[config.mk]
export PLATFORM = asap7
export DESIGN_NAME = cfg_bitstream_tx
export DESIGN_NICKNAME = d
export VERILOG_FILES = /design/src/rtl/cfg_tx_pkg.sv /design/src/rtl/cfg_piso.sv /design/src/rtl/cfg_bitstream_tx.sv
export SDC_FILE = /design/constraint.sdc
export NUM_CORES = 1
export LEC_CHECK = 0
export CORE_AREA = 1 1 5.8 6
export CORNER = BC
export CTS_CLUSTER_DIAMETER = 8
export DETAILED_ROUTE_END_ITERATION = 8
export DIE_AREA = 0 0 6.8 7
export DONT_BUFFER_PORTS = 1
export PLACE_DENSITY = 0.81
export SLEW_MARGIN = 10
export SYNTH_ARGS = -nofsm -noshare
export SYNTH_HDL_FRONTEND = slang
export SYNTH_SLANG_ARGS = --single-unit
[constraint.sdc]
# times in ps, capacitances in fF
create_clock -name clk -period 390 [get_ports clk]
set_input_delay 0 -clock clk [delete_from_list [all_inputs] [get_ports clk]]
set_output_delay 0 -clock clk [all_outputs]
set_load 0.5 [all_outputs]
[src/rtl/cfg_tx_pkg.sv]
// cfg_tx_pkg: shared FSM state type and a clog2 sizing helper with a 1-bit minimum for cfg_bitstream_tx
package cfg_tx_pkg;
  typedef enum logic [2:0] {IDLE, FETCH, LOAD, SHIFT, DONE} state_t;
  function automatic int clog2_min1(input int n);
    return (n < 2) ? 1 : $clog2(n);
  endfunction
endpackage

[src/rtl/cfg_piso.sv]
// cfg_piso: parallel-load, shift-enable, LSB-out shift register (clk, rst_n, load, shift, din in; dout = shreg[0])
module cfg_piso #(
  parameter int WORD_WIDTH = 8
) (
  input  logic                  clk,
  input  logic                  rst_n,
  input  logic                  load,
  input  logic                  shift,
  input  logic [WORD_WIDTH-1:0] din,
  output logic                  dout
);
  logic [WORD_WIDTH-1:0] shreg;
  always_ff @(posedge clk or negedge rst_n)
    if (!rst_n) shreg <= '0;
    else if (load) shreg <= din;
    else if (shift) shreg <= shreg >> 1;
  assign dout = shreg[0];
endmodule

[src/rtl/cfg_bitstream_tx.sv]
// cfg_bitstream_tx: serialises a sync-read word image LSB-first, word 0 first, onto a 1-bit AXI stream
//   ports: start/busy/done frame control; mem_rd_en/mem_rd_addr/mem_rd_data image memory (data one cycle after rd_en);
//          tvalid/tready/tdata/tlast bitstream master toward the configuration slave
module cfg_bitstream_tx
  import cfg_tx_pkg::*;
#(
  parameter int WORD_WIDTH = 8,
  parameter int NUM_WORDS  = 16,
  parameter int ADDR_WIDTH = clog2_min1(NUM_WORDS)
) (
  input  logic                  clk,
  input  logic                  rst_n,
  input  logic                  start,
  output logic                  busy,
  output logic                  done,
  output logic                  mem_rd_en,
  output logic [ADDR_WIDTH-1:0] mem_rd_addr,
  input  logic [WORD_WIDTH-1:0] mem_rd_data,
  output logic                  tvalid,
  input  logic                  tready,
  output logic                  tdata,
  output logic                  tlast
);
  localparam int BW = clog2_min1(WORD_WIDTH);
  localparam logic [ADDR_WIDTH-1:0] LAST_WORD = ADDR_WIDTH'(NUM_WORDS - 1);
  localparam logic [BW-1:0] LAST_BIT = BW'(WORD_WIDTH - 1);
  state_t state, state_nx;
  logic [ADDR_WIDTH-1:0] word_idx;
  logic [BW-1:0] bit_cnt;
  logic hs, last_bit, last_word, sh_out;
  assign hs        = tvalid & tready;
  assign last_bit  = bit_cnt == LAST_BIT;
  assign last_word = word_idx == LAST_WORD;
  always_ff @(posedge clk or negedge rst_n)
    if (!rst_n) state <= IDLE;
    else state <= state_nx;
  always_comb begin
    state_nx = state;
    case (state)
      IDLE:    state_nx = start ? FETCH : IDLE;
      FETCH:   state_nx = LOAD;
      LOAD:    state_nx = SHIFT;
      SHIFT:   state_nx = !(hs && last_bit) ? SHIFT : last_word ? DONE : FETCH;
      DONE:    state_nx = IDLE;
      default: state_nx = IDLE;
    endcase
  end
  always_comb begin
    busy        = state inside {FETCH, LOAD, SHIFT};
    done        = state == DONE;
    mem_rd_en   = state == FETCH;
    mem_rd_addr = word_idx;
    tvalid      = state == SHIFT;
    tdata       = (state == SHIFT) & sh_out;
    tlast       = (state == SHIFT) & last_word & last_bit;
  end
  always_ff @(posedge clk or negedge rst_n)
    if (!rst_n) begin
      word_idx <= '0;
      bit_cnt  <= '0;
    end else begin
      if (state == IDLE && start) word_idx <= '0;
      else if (hs && last_bit && !last_word) word_idx <= word_idx + ADDR_WIDTH'(1);
      if (state == LOAD) bit_cnt <= '0;
      else if (hs && !last_bit) bit_cnt <= bit_cnt + BW'(1);
    end
  cfg_piso #(.WORD_WIDTH(WORD_WIDTH)) u_piso (
    .clk   (clk),
    .rst_n (rst_n),
    .load  (state == LOAD),
    .shift (hs),
    .din   (mem_rd_data),
    .dout  (sh_out)
  );
endmodule

==> results of run 1 <==
-- cell usage in the layout, fill, tap and decap left out --
cell type and instances:
AND3x1 6, BUFx8 1, AO21x1 2, NAND2x1 6, AOI22x1 1, AND2x2 2
OAI21x1 3, DFFASRHQNx1 18, OR5x1 1, AND3x2 1, OR4x1 4, AOI21x1 1
AND4x1 2, NOR2x1 12, AO221x1 6, OR2x2 1, OA21x2 3, BUFx2 34
OA211x2 2, INVx1 21, OR3x1 6, TIEHIx1 18
-- metal layers --
metal  track usage, %  vias up  wire, um
M1                  -      421         -
M2               17.0      576        87
M3               15.7       76       138
M4               2.78       20        37
M5               3.72        0        14
M6                  0        0         0
M7                  0        -         0
-- stage by stage --
step,instance area [um2],cells
after floorplan,15.0,122
after global placement,15.5,152
after CTS,18.2,187
after detailed placement,15.5,152
after global routing,18.2,187
final,18.2,187
-- how the worst min path moves through the flow --
stage	slack, ps	depth (start not counted)	start	end
finish	0.7	4	start	state[0]$_DFF_PN0_
global route	0.3	4	start	state[0]$_DFF_PN0_
CTS	0.4	4	start	state[0]$_DFF_PN0_
detailed placement	-17	0	rst_n	mem_rd_addr[2]$_DFFE_PN0P_
global placement	-17	0	rst_n	mem_rd_addr[2]$_DFFE_PN0P_
floorplan	-17	0	rst_n	bit_cnt[0]$_DFFE_PN0P_
-- worst max-delay path: stages (launching register included) --
cell,delay (ps)
DFFASRHQNx1,60
OR3x1,34
OR5x1,59
OAI21x1,15
AND3x2,22
-- cell families (layout without fill, tap and decap cells) --
| group | count (synthesis) | in the layout |
|---|---|---|
| and+or+nand+nor | 41 | 41 |
| buffers and inverters | 27 | 56 |
| AOI/OAI and AO/OA | 18 | 18 |
| DFF | 18 | 18 |
| other | 1 | 18 |
-- layout make-up --
type | count | area, um2
Fill cell | 118 | 4.94
Tap cell | 36 | 1.05
Timing Repair Buffer | 31 | 2.26
Multi-Input combinational cell | 59 | 5.92
Inverter | 21 | 0.919
Sequential cell | 18 | 6.82
Tie cell | 18 | 0.787
Clock buffer | 4 | 0.394
-- timing repair --
item,4_1_cts,5_1_grt
hold endpoints to repair,33,0
setup buffers,0,0
hold buffers,31,0
-- report_power, final --
group | leakage, nW | total (W) | switching (W) | internal, W
registers | 2.07 | 0.000143 | 0.0000366 | 0.000107
clock network | 0.283 | 0.0000432 | 0.0000212 | 0.0000219
logic | 5.78 | 0.000151 | 0.0000724 | 0.0000786
-- flip-flops by register name, indices dropped and copies added (netlist names) --
| signal | flops |
|---|---|
| mem_rd_addr | 4 |
| state | 3 |
| bit_cnt | 3 |
| u_piso.shreg | 8 |
-- cells in the mapped netlist, drive strengths merged --
cell type | n | area [um2]
NAND2 | 6 | 0.525
AO221 | 6 | 0.875
BUF | 6 | 0.510
OR2 | 1 | 0.0875
AND4 | 2 | 0.204
AO21 | 2 | 0.175
AND2 | 2 | 0.175
NOR2 | 12 | 1.05
OR5 | 1 | 0.117
INV | 21 | 0.919
OA21 | 3 | 0.306
AOI21 | 1 | 0.117
AOI22 | 1 | 0.146
OAI21 | 3 | 0.350
AND3 | 7 | 0.627
OA211 | 2 | 0.233
DFFASRHQN | 18 | 6.82
OR4 | 4 | 0.408
TIEHI | 1 | 0.0437
OR3 | 6 | 0.525
==> flow_metrics.py, run 1 <==
metrics = {
    "placement": {
        "port_buffers": 0,
        "gp_congestion": 0.471,
        "dpl_worst_slack_ps": 191,
        "post-dp-hpwl_um": 193,
    },
    "detailed_routing": {
        "detail-route-antenna-nets": 0,
        "drtPass1Iterations": 4,
        "via_per_inst": 5.84,
        "vias": 1093,
        "drt_iter0_drc": 67,
        "wire_per_inst_um": 1.48,
        "drc": 0,
        "drt-total-wl_um": 277,
    },
    "logic_synthesis": {
        "ys_seq_elements": 18,
        "synth_compound_area_share_pct": 15.5,
        "synth_area_per_cell_um2": 0.135,
        "synth_comb_area_leader": "simple AND/OR/NAND/NOR gates",
        "synth-xor-area-share_pct": 0,
        "ys_types": 22,
        "synth_area_um2": 14.2,
        "syn_inst": 105,
        "synth-simple-area-share_pct": 26.2,
        "synth_fa_ha_area_share_pct": 0,
        "seq_area_frac_synth_pct": 48.0,
        "ys_warn_count": 1,
    },
    "global_routing": {
        "grt_overflow": 0,
        "grt_usage_pct": 7.95,
        "grt_max_degree": 19,
        "grt_pass1_vias": 1085,
        "grt_first_pass_wirelength_um": 473,
    },
    "floorplanning": {
        "coreArea_um2": 23.1,
        "die_w_um": 6.80,
        "dieArea_um2": 47.6,
        "num_rows": 18,
        "io_pins": 22,
        "die_h_um": 7,
        "initial_core_util_pct": 61.6,
    },
    "sta": {
        "max-slew-margin-rel_pct": 80.6,
        "whs_ps": 0.729,
        "skew_ps": 2.79,
        "slew_violations": 0,
        "tns_ps": 0,
        "rsz0062_at_grt": "false",
        "min_period_ps": 202,
        "fmax_mhz": 4940,
        "tightest_slew_ps": 62.2,
        "setup_ws_ps": 188,
        "final-hold-violation-count": 0,
        "post-route-period-util_pct": 51.9,
        "setup_viol": 0,
    },
    "pwr": {
        "power_density_nw_per_um2": 18600,
        "design_power_total_w": 0.000337,
        "p_leak_nw": 8.13,
        "peakVddDrop_uv": 8560,
    },
    "cts": {
        "ctsResizeCount": 0,
        "cts_tree": "built",
        "clock-root-buffer": "BUFx2",
        "cts_buffers": 3,
        "insertion_delay_ps": 34,
        "clockBufferDepth": 2,
        "cts_sinks": 18,
        "h-tree-depth": 1,
        "clkSlewWorstSetupHoldPaths_ps": 21,
    },
    "setup_path": {
        "worst_setup_path_start_kind": "flip-flop",
        "reg2reg_depth": 4,
        "worst_ep_required_time_ps": 413,
        "critPathLaunch": "bit_cnt[0]$_DFFE_PN0P_",
        "worst_setup_path_end_kind": "flip-flop",
        "critical_path.endpoint": "mem_rd_addr[2]$_DFFE_PN0P_",
        "critPathArrivalTime_ps": 225,
        "regToRegEndpoint": "mem_rd_addr[2]$_DFFE_PN0P_",
        "cp_max_fo": 10,
        "r2r_start": "bit_cnt[0]$_DFFE_PN0P_",
        "path_class": "flip-flop to flip-flop",
        "r2r_setup_slack_ps": 188,
    },
    "cells_and_area": {
        "fin_util_pct": 78.6,
        "insertedDiodeCount": 0,
        "area_delta_synth_final_pct": 27.7,
        "drive_gt1_share_pct": 29.1,
        "fin_nets": 164,
    },
    "min_path": {
        "hp-class": "input port to flip-flop",
    },
    "run_status": {
        "status": "complete, no violations",
    },
    "flow_run": {
        "cap_violations": 0,
    },
}
(Power assumes the default switching activity.)
==> run 2, diff against run 1 <==
- CORE_AREA: 1 1 5.8 6 -> 1 1 6 6.2
- DIE_AREA: 0 0 6.8 7 -> 0 0 7 7.2
- PLACE_DENSITY: 0.81 -> 0.76
- clock period: 390 -> 200 ps (I/O delays scaled with it)
==> run 2 against run 1 <==
Global-route usage shrank 1.2 points. Hold slack better by 0.85 ps. Critical path depth stayed put. Die area is 5.9% higher. Power up 96%. Clock power rose by 96%. Combinational power is 100% higher. Largest cell class unchanged. Via count fell by 1.6%. Critical endpoint unchanged. Maximum frequency is 3.7% higher. Non-clock buffer count rose by 2. Sequential share of layout area decreased by 0.36 points. Cell area rose by 0.96%.
==> flow_metrics.py, run 2 (synthesized netlist as in run 1, its figures left out) <==
metrics = {
    "run_status": {
        "status": "complete, no violations",
    },
    "cells_and_area": {
        "largest-register": "u_piso.shreg",
        "fin_nets": 166,
        "area_delta_synth_final_pct": 28.9,
        "drive_gt1_share_pct": 30.1,
        "final_cell_mix": "34 x BUFx2, 21 x INVx1, 18 x DFFASRHQNx1, 18 x TIEHIx1, 12 x NOR2x1",
        "post-route-cell-area_um2": 18.3,
        "largest_reg_flops": 8,
        "insertedDiodeCount": 0,
        "layout_commonest_cell": "BUFx2",
    },
    "sta": {
        "min_period_ps": 195,
        "rsz0062_at_grt": "false",
        "post-route-period-util_pct": 97.6,
        "max-slew-margin-rel_pct": 81.0,
        "whs_ps": 1.58,
        "tightest_slew_ps": 60.9,
        "setup_viol": 0,
        "tns_ps": 0,
        "slew_violations": 0,
        "final-hold-violation-count": 0,
        "skew_ps": 2.98,
        "fmax_mhz": 5120,
    },
    "detailed_routing": {
        "drt-total-wl_um": 249,
        "drt_iter0_drc": 14,
        "wire_per_inst_um": 1.32,
        "drc": 0,
        "drtPass1Iterations": 2,
        "vias": 1076,
        "detail-route-antenna-nets": 0,
        "via_per_inst": 5.69,
    },
    "global_routing": {
        "grt_use_m3_pct": 14.5,
        "grt_pass1_vias": 1076,
        "grt_overflow": 0,
        "grtUsagem4_pct": 2.13,
        "grt_first_pass_wirelength_um": 449,
        "grt.busiest_layer": "M3",
        "grt_usage_pct": 6.74,
        "grt_max_degree": 19,
        "grt_use_m2_pct": 13.6,
    },
    "pwr": {
        "p_comb_share_pct": 45.9,
        "power_density_nw_per_um2": 36000,
        "p_sw_w": 0.000251,
        "internal_power_w": 0.000409,
        "seqPwrFrac_pct": 41.3,
        "p_leak_nw": 8.35,
        "clkPwrFrac_pct": 12.8,
        "peakVddDrop_uv": 13100,
        "p_sw_share_pct": 38.1,
    },
    "min_path": {
        "hp-class": "input port to flip-flop",
    },
    "floorplanning": {
        "dieArea_um2": 50.4,
        "coreArea_um2": 24.1,
        "num_rows": 18,
        "io_pins": 22,
        "die_w_um": 7,
        "initial_core_util_pct": 58.9,
        "die_h_um": 7.20,
    },
    "setup_path": {
        "worst_setup_path_start_kind": "flip-flop",
        "path_cells": "OR3x1, OR5x1, OAI21x1, AND3x2",
        "crit_slowest_cell": "OR5x1",
        "worst_setup_path_end_kind": "flip-flop",
        "worst_ep_required_time_ps": 220,
        "critPathMaxStageDelay_ps": 59,
        "cp_max_fo": 10,
        "critPathArrivalTime_ps": 215,
        "path_class": "flip-flop to flip-flop",
    },
    "cts": {
        "h-tree-depth": 1,
        "clock-root-buffer": "BUFx2",
        "cts_sinks": 18,
        "insertion_delay_ps": 33,
        "cts_buffers": 3,
        "clockBufferDepth": 2,
        "cts_tree": "built",
        "post-cts-setup-buffers": 0,
        "clkSlewWorstSetupHoldPaths_ps": 23,
    },
    "placement": {
        "port_buffers": 0,
        "dpl_cell_area_um2": 15.7,
        "post-dp-hpwl_um": 180,
        "gp_congestion": 0.529,
    },
    "flow_run": {
        "cap_violations": 0,
    },
}
-- run 2: changes by cell type in the layout (fill, tap and decap cells not counted), sizes merged --
cell	change
BUF	+2
-- run 2: through the flow --
stage,utilization [%],instances,power [W],worst slack (ps)
after global routing,75.9,189,0.000685,1.25
after CTS,75.9,189,0.000660,7.00
final,75.9,189,0.000660,4.84
after global placement,64.9,154,0.000529,13.0
after floorplan,-,122,0.000519,18.1
after detailed placement,64.9,154,0.000534,10.2
-- run 2: path summary, 6_finish.rpt --
kind	slack (ps)	depth (start not counted)	endpoint	start
min in group asynchronous	5	4	state[1]$_DFF_PN0_	rst_n
setup / recovery	5	4	mem_rd_addr[2]$_DFFE_PN0P_	bit_cnt[1]$_DFFE_PN0P_
hold / removal	2	4	u_piso.shreg[7]$_DFFE_PN0P_	mem_rd_data[7]
max in group asynchronous	181	4	u_piso.shreg[7]$_DFFE_PN0P_	rst_n
hold reg to reg	43	1	bit_cnt[2]$_DFFE_PN0P_	bit_cnt[2]$_DFFE_PN0P_
setup reg to reg	5	4	mem_rd_addr[2]$_DFFE_PN0P_	bit_cnt[1]$_DFFE_PN0P_
-- run 2: layout make-up --
class,count,area [um2]
Tie cell,18,0.787
Timing Repair Buffer,33,2.43
Tap cell,36,1.05
Fill cell,131,5.82
Clock buffer,4,0.394
Sequential cell,18,6.82
Inverter,21,0.919
Multi-Input combinational cell,59,5.92
-- run 2: per-layer routing --
| layer | vias up | routed length, um |
|---|---|---|
| M5 | 0 | 14 |
| M4 | 16 | 21 |
| M3 | 61 | 126 |
| M7 | - | 0 |
| M6 | 0 | 0 |
| M1 | 425 | - |
| M2 | 574 | 85 |
-- run 2: critical path, delay by kind of cell (launching register included) --
kind	cells	cell delay, ps
flip-flops	1	54
AO/OA/AOI/OAI	1	15
AND/OR/NAND/NOR	3	112
-- run 2: repair_timing --
item                      CTS  global route
hold buffers               31             0
resized for setup           0             0
hold endpoints to repair   34             0
-- run 2: power by group through the flow --
stage / clock network, W / logic, W / registers, W
6_report: 0.0000845 / 0.000303 / 0.000273
5_1_grt: 0.0000882 / 0.000319 / 0.000278
4_1_cts: 0.0000854 / 0.000303 / 0.000272
3_5_place_dp: 0 / 0.000257 / 0.000276
3_3_place_gp: 0 / 0.000254 / 0.000275
2_1_floorplan: 0 / 0.000253 / 0.000266
==> run 3, diff against run 2 <==
- ABC_AREA: unset -> 1
- CORE_AREA: 1 1 6 6.2 -> 1 1 6.2 6.4
- DIE_AREA: 0 0 7 7.2 -> 0 0 7.2 7.4
- PLACE_DENSITY: 0.76 -> 0.77
==> run 3 against run 2 <==
Hold slack worse by 0.55 ps. Global-route usage fell by 0.16 points. Worst setup slack better by 3.9 ps. Register-to-register slack better by 4 ps. Utilization is 0.49 points higher. Cell count grew 3.2%. Die area up 5.7%.
==> flow_metrics.py, run 3 <==
metrics = {
    "logic_synthesis": {
        "ys_warn_count": 1,
        "ys.flop_type": "DFFASRHQNx1",
        "synth.area.top_cells": "DFFASRHQNx1 44%, OAI21x1 7.5%, AOI22x1 5.6%",
        "seq_area_frac_synth_pct": 43.8,
        "ys_top_cells_by_count": "18 x DFFASRHQNx1, 18 x INVx1, 10 x OAI21x1",
        "ys_async_sr_fraction_pct": 100,
        "synth_area_um2": 15.6,
        "ys_types": 26,
        "synth_area_per_cell_um2": 0.150,
        "synth_top_area_cell": "DFFASRHQNx1",
        "synth_top_area_share_pct": 43.8,
        "syn_inst": 104,
        "ys_seq_elements": 18,
    },
    "cts": {
        "h-tree-depth": 1,
        "clockBufferDepth": 2,
        "insertion_delay_ps": 33,
        "ctsResizeCount": 0,
        "cts_sinks": 18,
        "post-cts-setup-buffers": 0,
        "clock-root-buffer": "BUFx2",
        "cts_buffers": 3,
        "cts_tree": "built",
        "clkSlewWorstSetupHoldPaths_ps": 23,
        "ctsHoldBuffers": 32,
    },
    "setup_path": {
        "worst_setup_path_start_kind": "flip-flop",
        "worst_setup_path_end_kind": "flip-flop",
        "cp_max_fo": 8,
        "reg2reg_depth": 7,
        "critPathArrivalTime_ps": 222,
        "path_class": "flip-flop to flip-flop",
        "worst_ep_required_time_ps": 231,
    },
    "global_routing": {
        "grt_usage_pct": 6.58,
        "grt_pass1_vias": 1025,
        "grt_first_pass_wirelength_um": 434,
        "grt_overflow": 0,
        "grt_max_degree": 19,
    },
    "pwr": {
        "internal_power_w": 0.000435,
        "p_sw_w": 0.000313,
        "peakVddDrop_uv": 14800,
        "power_density_nw_per_um2": 37200,
        "clkPwrFrac_pct": 11.4,
        "seqPwrFrac_pct": 34.6,
        "p_sw_share_pct": 41.8,
        "p_comb_share_pct": 54.0,
        "p_leak_nw": 9.86,
    },
    "floorplanning": {
        "num_rows": 19,
        "die_w_um": 7.20,
        "io_pins": 22,
        "coreArea_um2": 26.3,
        "initial_core_util_pct": 59.2,
        "die_h_um": 7.40,
        "dieArea_um2": 53.3,
    },
    "detailed_routing": {
        "via_per_inst": 5.34,
        "vias": 1042,
        "drc": 0,
        "drtPass1Iterations": 2,
        "drt_iter0_drc": 26,
        "drt-total-wl_um": 260,
        "detail-route-antenna-nets": 0,
        "wire_per_inst_um": 1.33,
    },
    "sta": {
        "fmax_mhz": 5230,
        "setup_viol": 0,
        "rsz0062_at_grt": "false",
        "max-slew-margin-rel_pct": 82.5,
        "min_period_ps": 191,
        "setup_ws_ps": 8.76,
        "post-route-period-util_pct": 95.6,
        "tns_ps": 0,
        "skew_ps": 2.42,
        "tightest_slew_ps": 55.8,
        "whs_ps": 1.03,
        "final-hold-violation-count": 0,
        "slew_violations": 0,
    },
    "cells_and_area": {
        "seq_area_um2": 6.82,
        "fillers": 123,
        "fin_util_pct": 76.4,
        "multi_input_area_um2": 7.48,
        "layout_commonest_cell": "BUFx2",
        "largest_reg_flops": 8,
        "area_delta_synth_final_pct": 29.0,
        "largest-register": "u_piso.shreg",
        "fin_nets": 170,
        "drive_gt1_share_pct": 36.9,
        "final_cell_mix": "35 x BUFx2, 18 x INVx1, 18 x DFFASRHQNx1, 18 x TIEHIx1, 10 x OAI21x1",
        "insertedDiodeCount": 0,
    },
    "placement": {
        "post-dp-hpwl_um": 193,
        "port_buffers": 0,
        "dpl_worst_slack_ps": 29.8,
        "gp_congestion": 0.488,
    },
    "min_path": {
        "holdPathStages": 4,
        "hp-class": "input port to flip-flop",
    },
    "flow_run": {
        "cap_violations": 0,
    },
    "run_status": {
        "status": "complete, no violations",
    },
}
-- run 3: area by class of cell --
type | instances | share of cell area (%)
Inverter | 23 | 5.44
Tie cell | 18 | 3.92
Clock buffer | 4 | 1.96
Tap cell | 38 | 5.51
Sequential cell | 18 | 33.9
Timing Repair Buffer | 33 | 12.0
Multi-Input combinational cell | 61 | 37.2
-- run 3: cell families after synthesis --
logic type | share of synthesized area (%)
other | 0.281
AOI/OAI and AO/OA | 19.6
buffers and inverters | 7.95
and+or+nand+nor | 26.3
DFF | 43.8
xor gates and xnor gates | 2.06
-- run 3: critical path, stage by stage, from the launching register on --
cell	delay [ps]
DFFASRHQNx1	63
NAND2x2	24
NOR3x2	20
BUFx3	27
AOI22x1	13
BUFx2	16
OAI21x1	7
BUFx2	15
-- run 3: per-stage QoR --
stage / total power (W) / instance area (um2) / instances
2_1_floorplan: 0.000572 / 16.3 / 121
3_3_place_gp: 0.000591 / 17.4 / 159
3_5_place_dp: 0.000597 / 17.4 / 159
4_1_cts: 0.000748 / 20.1 / 195
5_1_grt: 0.000774 / 20.1 / 195
6_report: 0.000748 / 20.1 / 195
-- run 3: power groups by stage --
| stage | clock, W | sequential [W] | combinational [W] |
|---|---|---|---|
| after CTS | 0.0000865 | 0.000259 | 0.000402 |
| after global placement | 0 | 0.000262 | 0.000329 |
| after floorplan | 0 | 0.000257 | 0.000314 |
| after global routing | 0.0000896 | 0.000262 | 0.000422 |
| after detailed placement | 0 | 0.000264 | 0.000333 |
| final | 0.0000852 | 0.000259 | 0.000404 |
-- run 3: path summary, 6_finish.rpt --
kind                                            start  slack [ps]                     endpoint
min in group asynchronous                       rst_n           6   mem_rd_addr[3]$_DFFE_PN0P_
max in group asynchronous                       rst_n         181           state[0]$_DFF_PN0_
max reg2reg                        state[2]$_DFF_PN0_           9  u_piso.shreg[4]$_DFFE_PN0P_
min reg2reg                mem_rd_addr[1]$_DFFE_PN0P_          47   mem_rd_addr[1]$_DFFE_PN0P_
max                                state[2]$_DFF_PN0_           9  u_piso.shreg[4]$_DFFE_PN0P_
min                                    mem_rd_data[7]           1  u_piso.shreg[7]$_DFFE_PN0P_
-- run 3: per-layer routing --
metal,global-route usage (%),routed length (um)
M7,0,0
M3,13.3,127
M6,0,0
M5,2.85,14
M2,14.3,94
M4,2.00,24
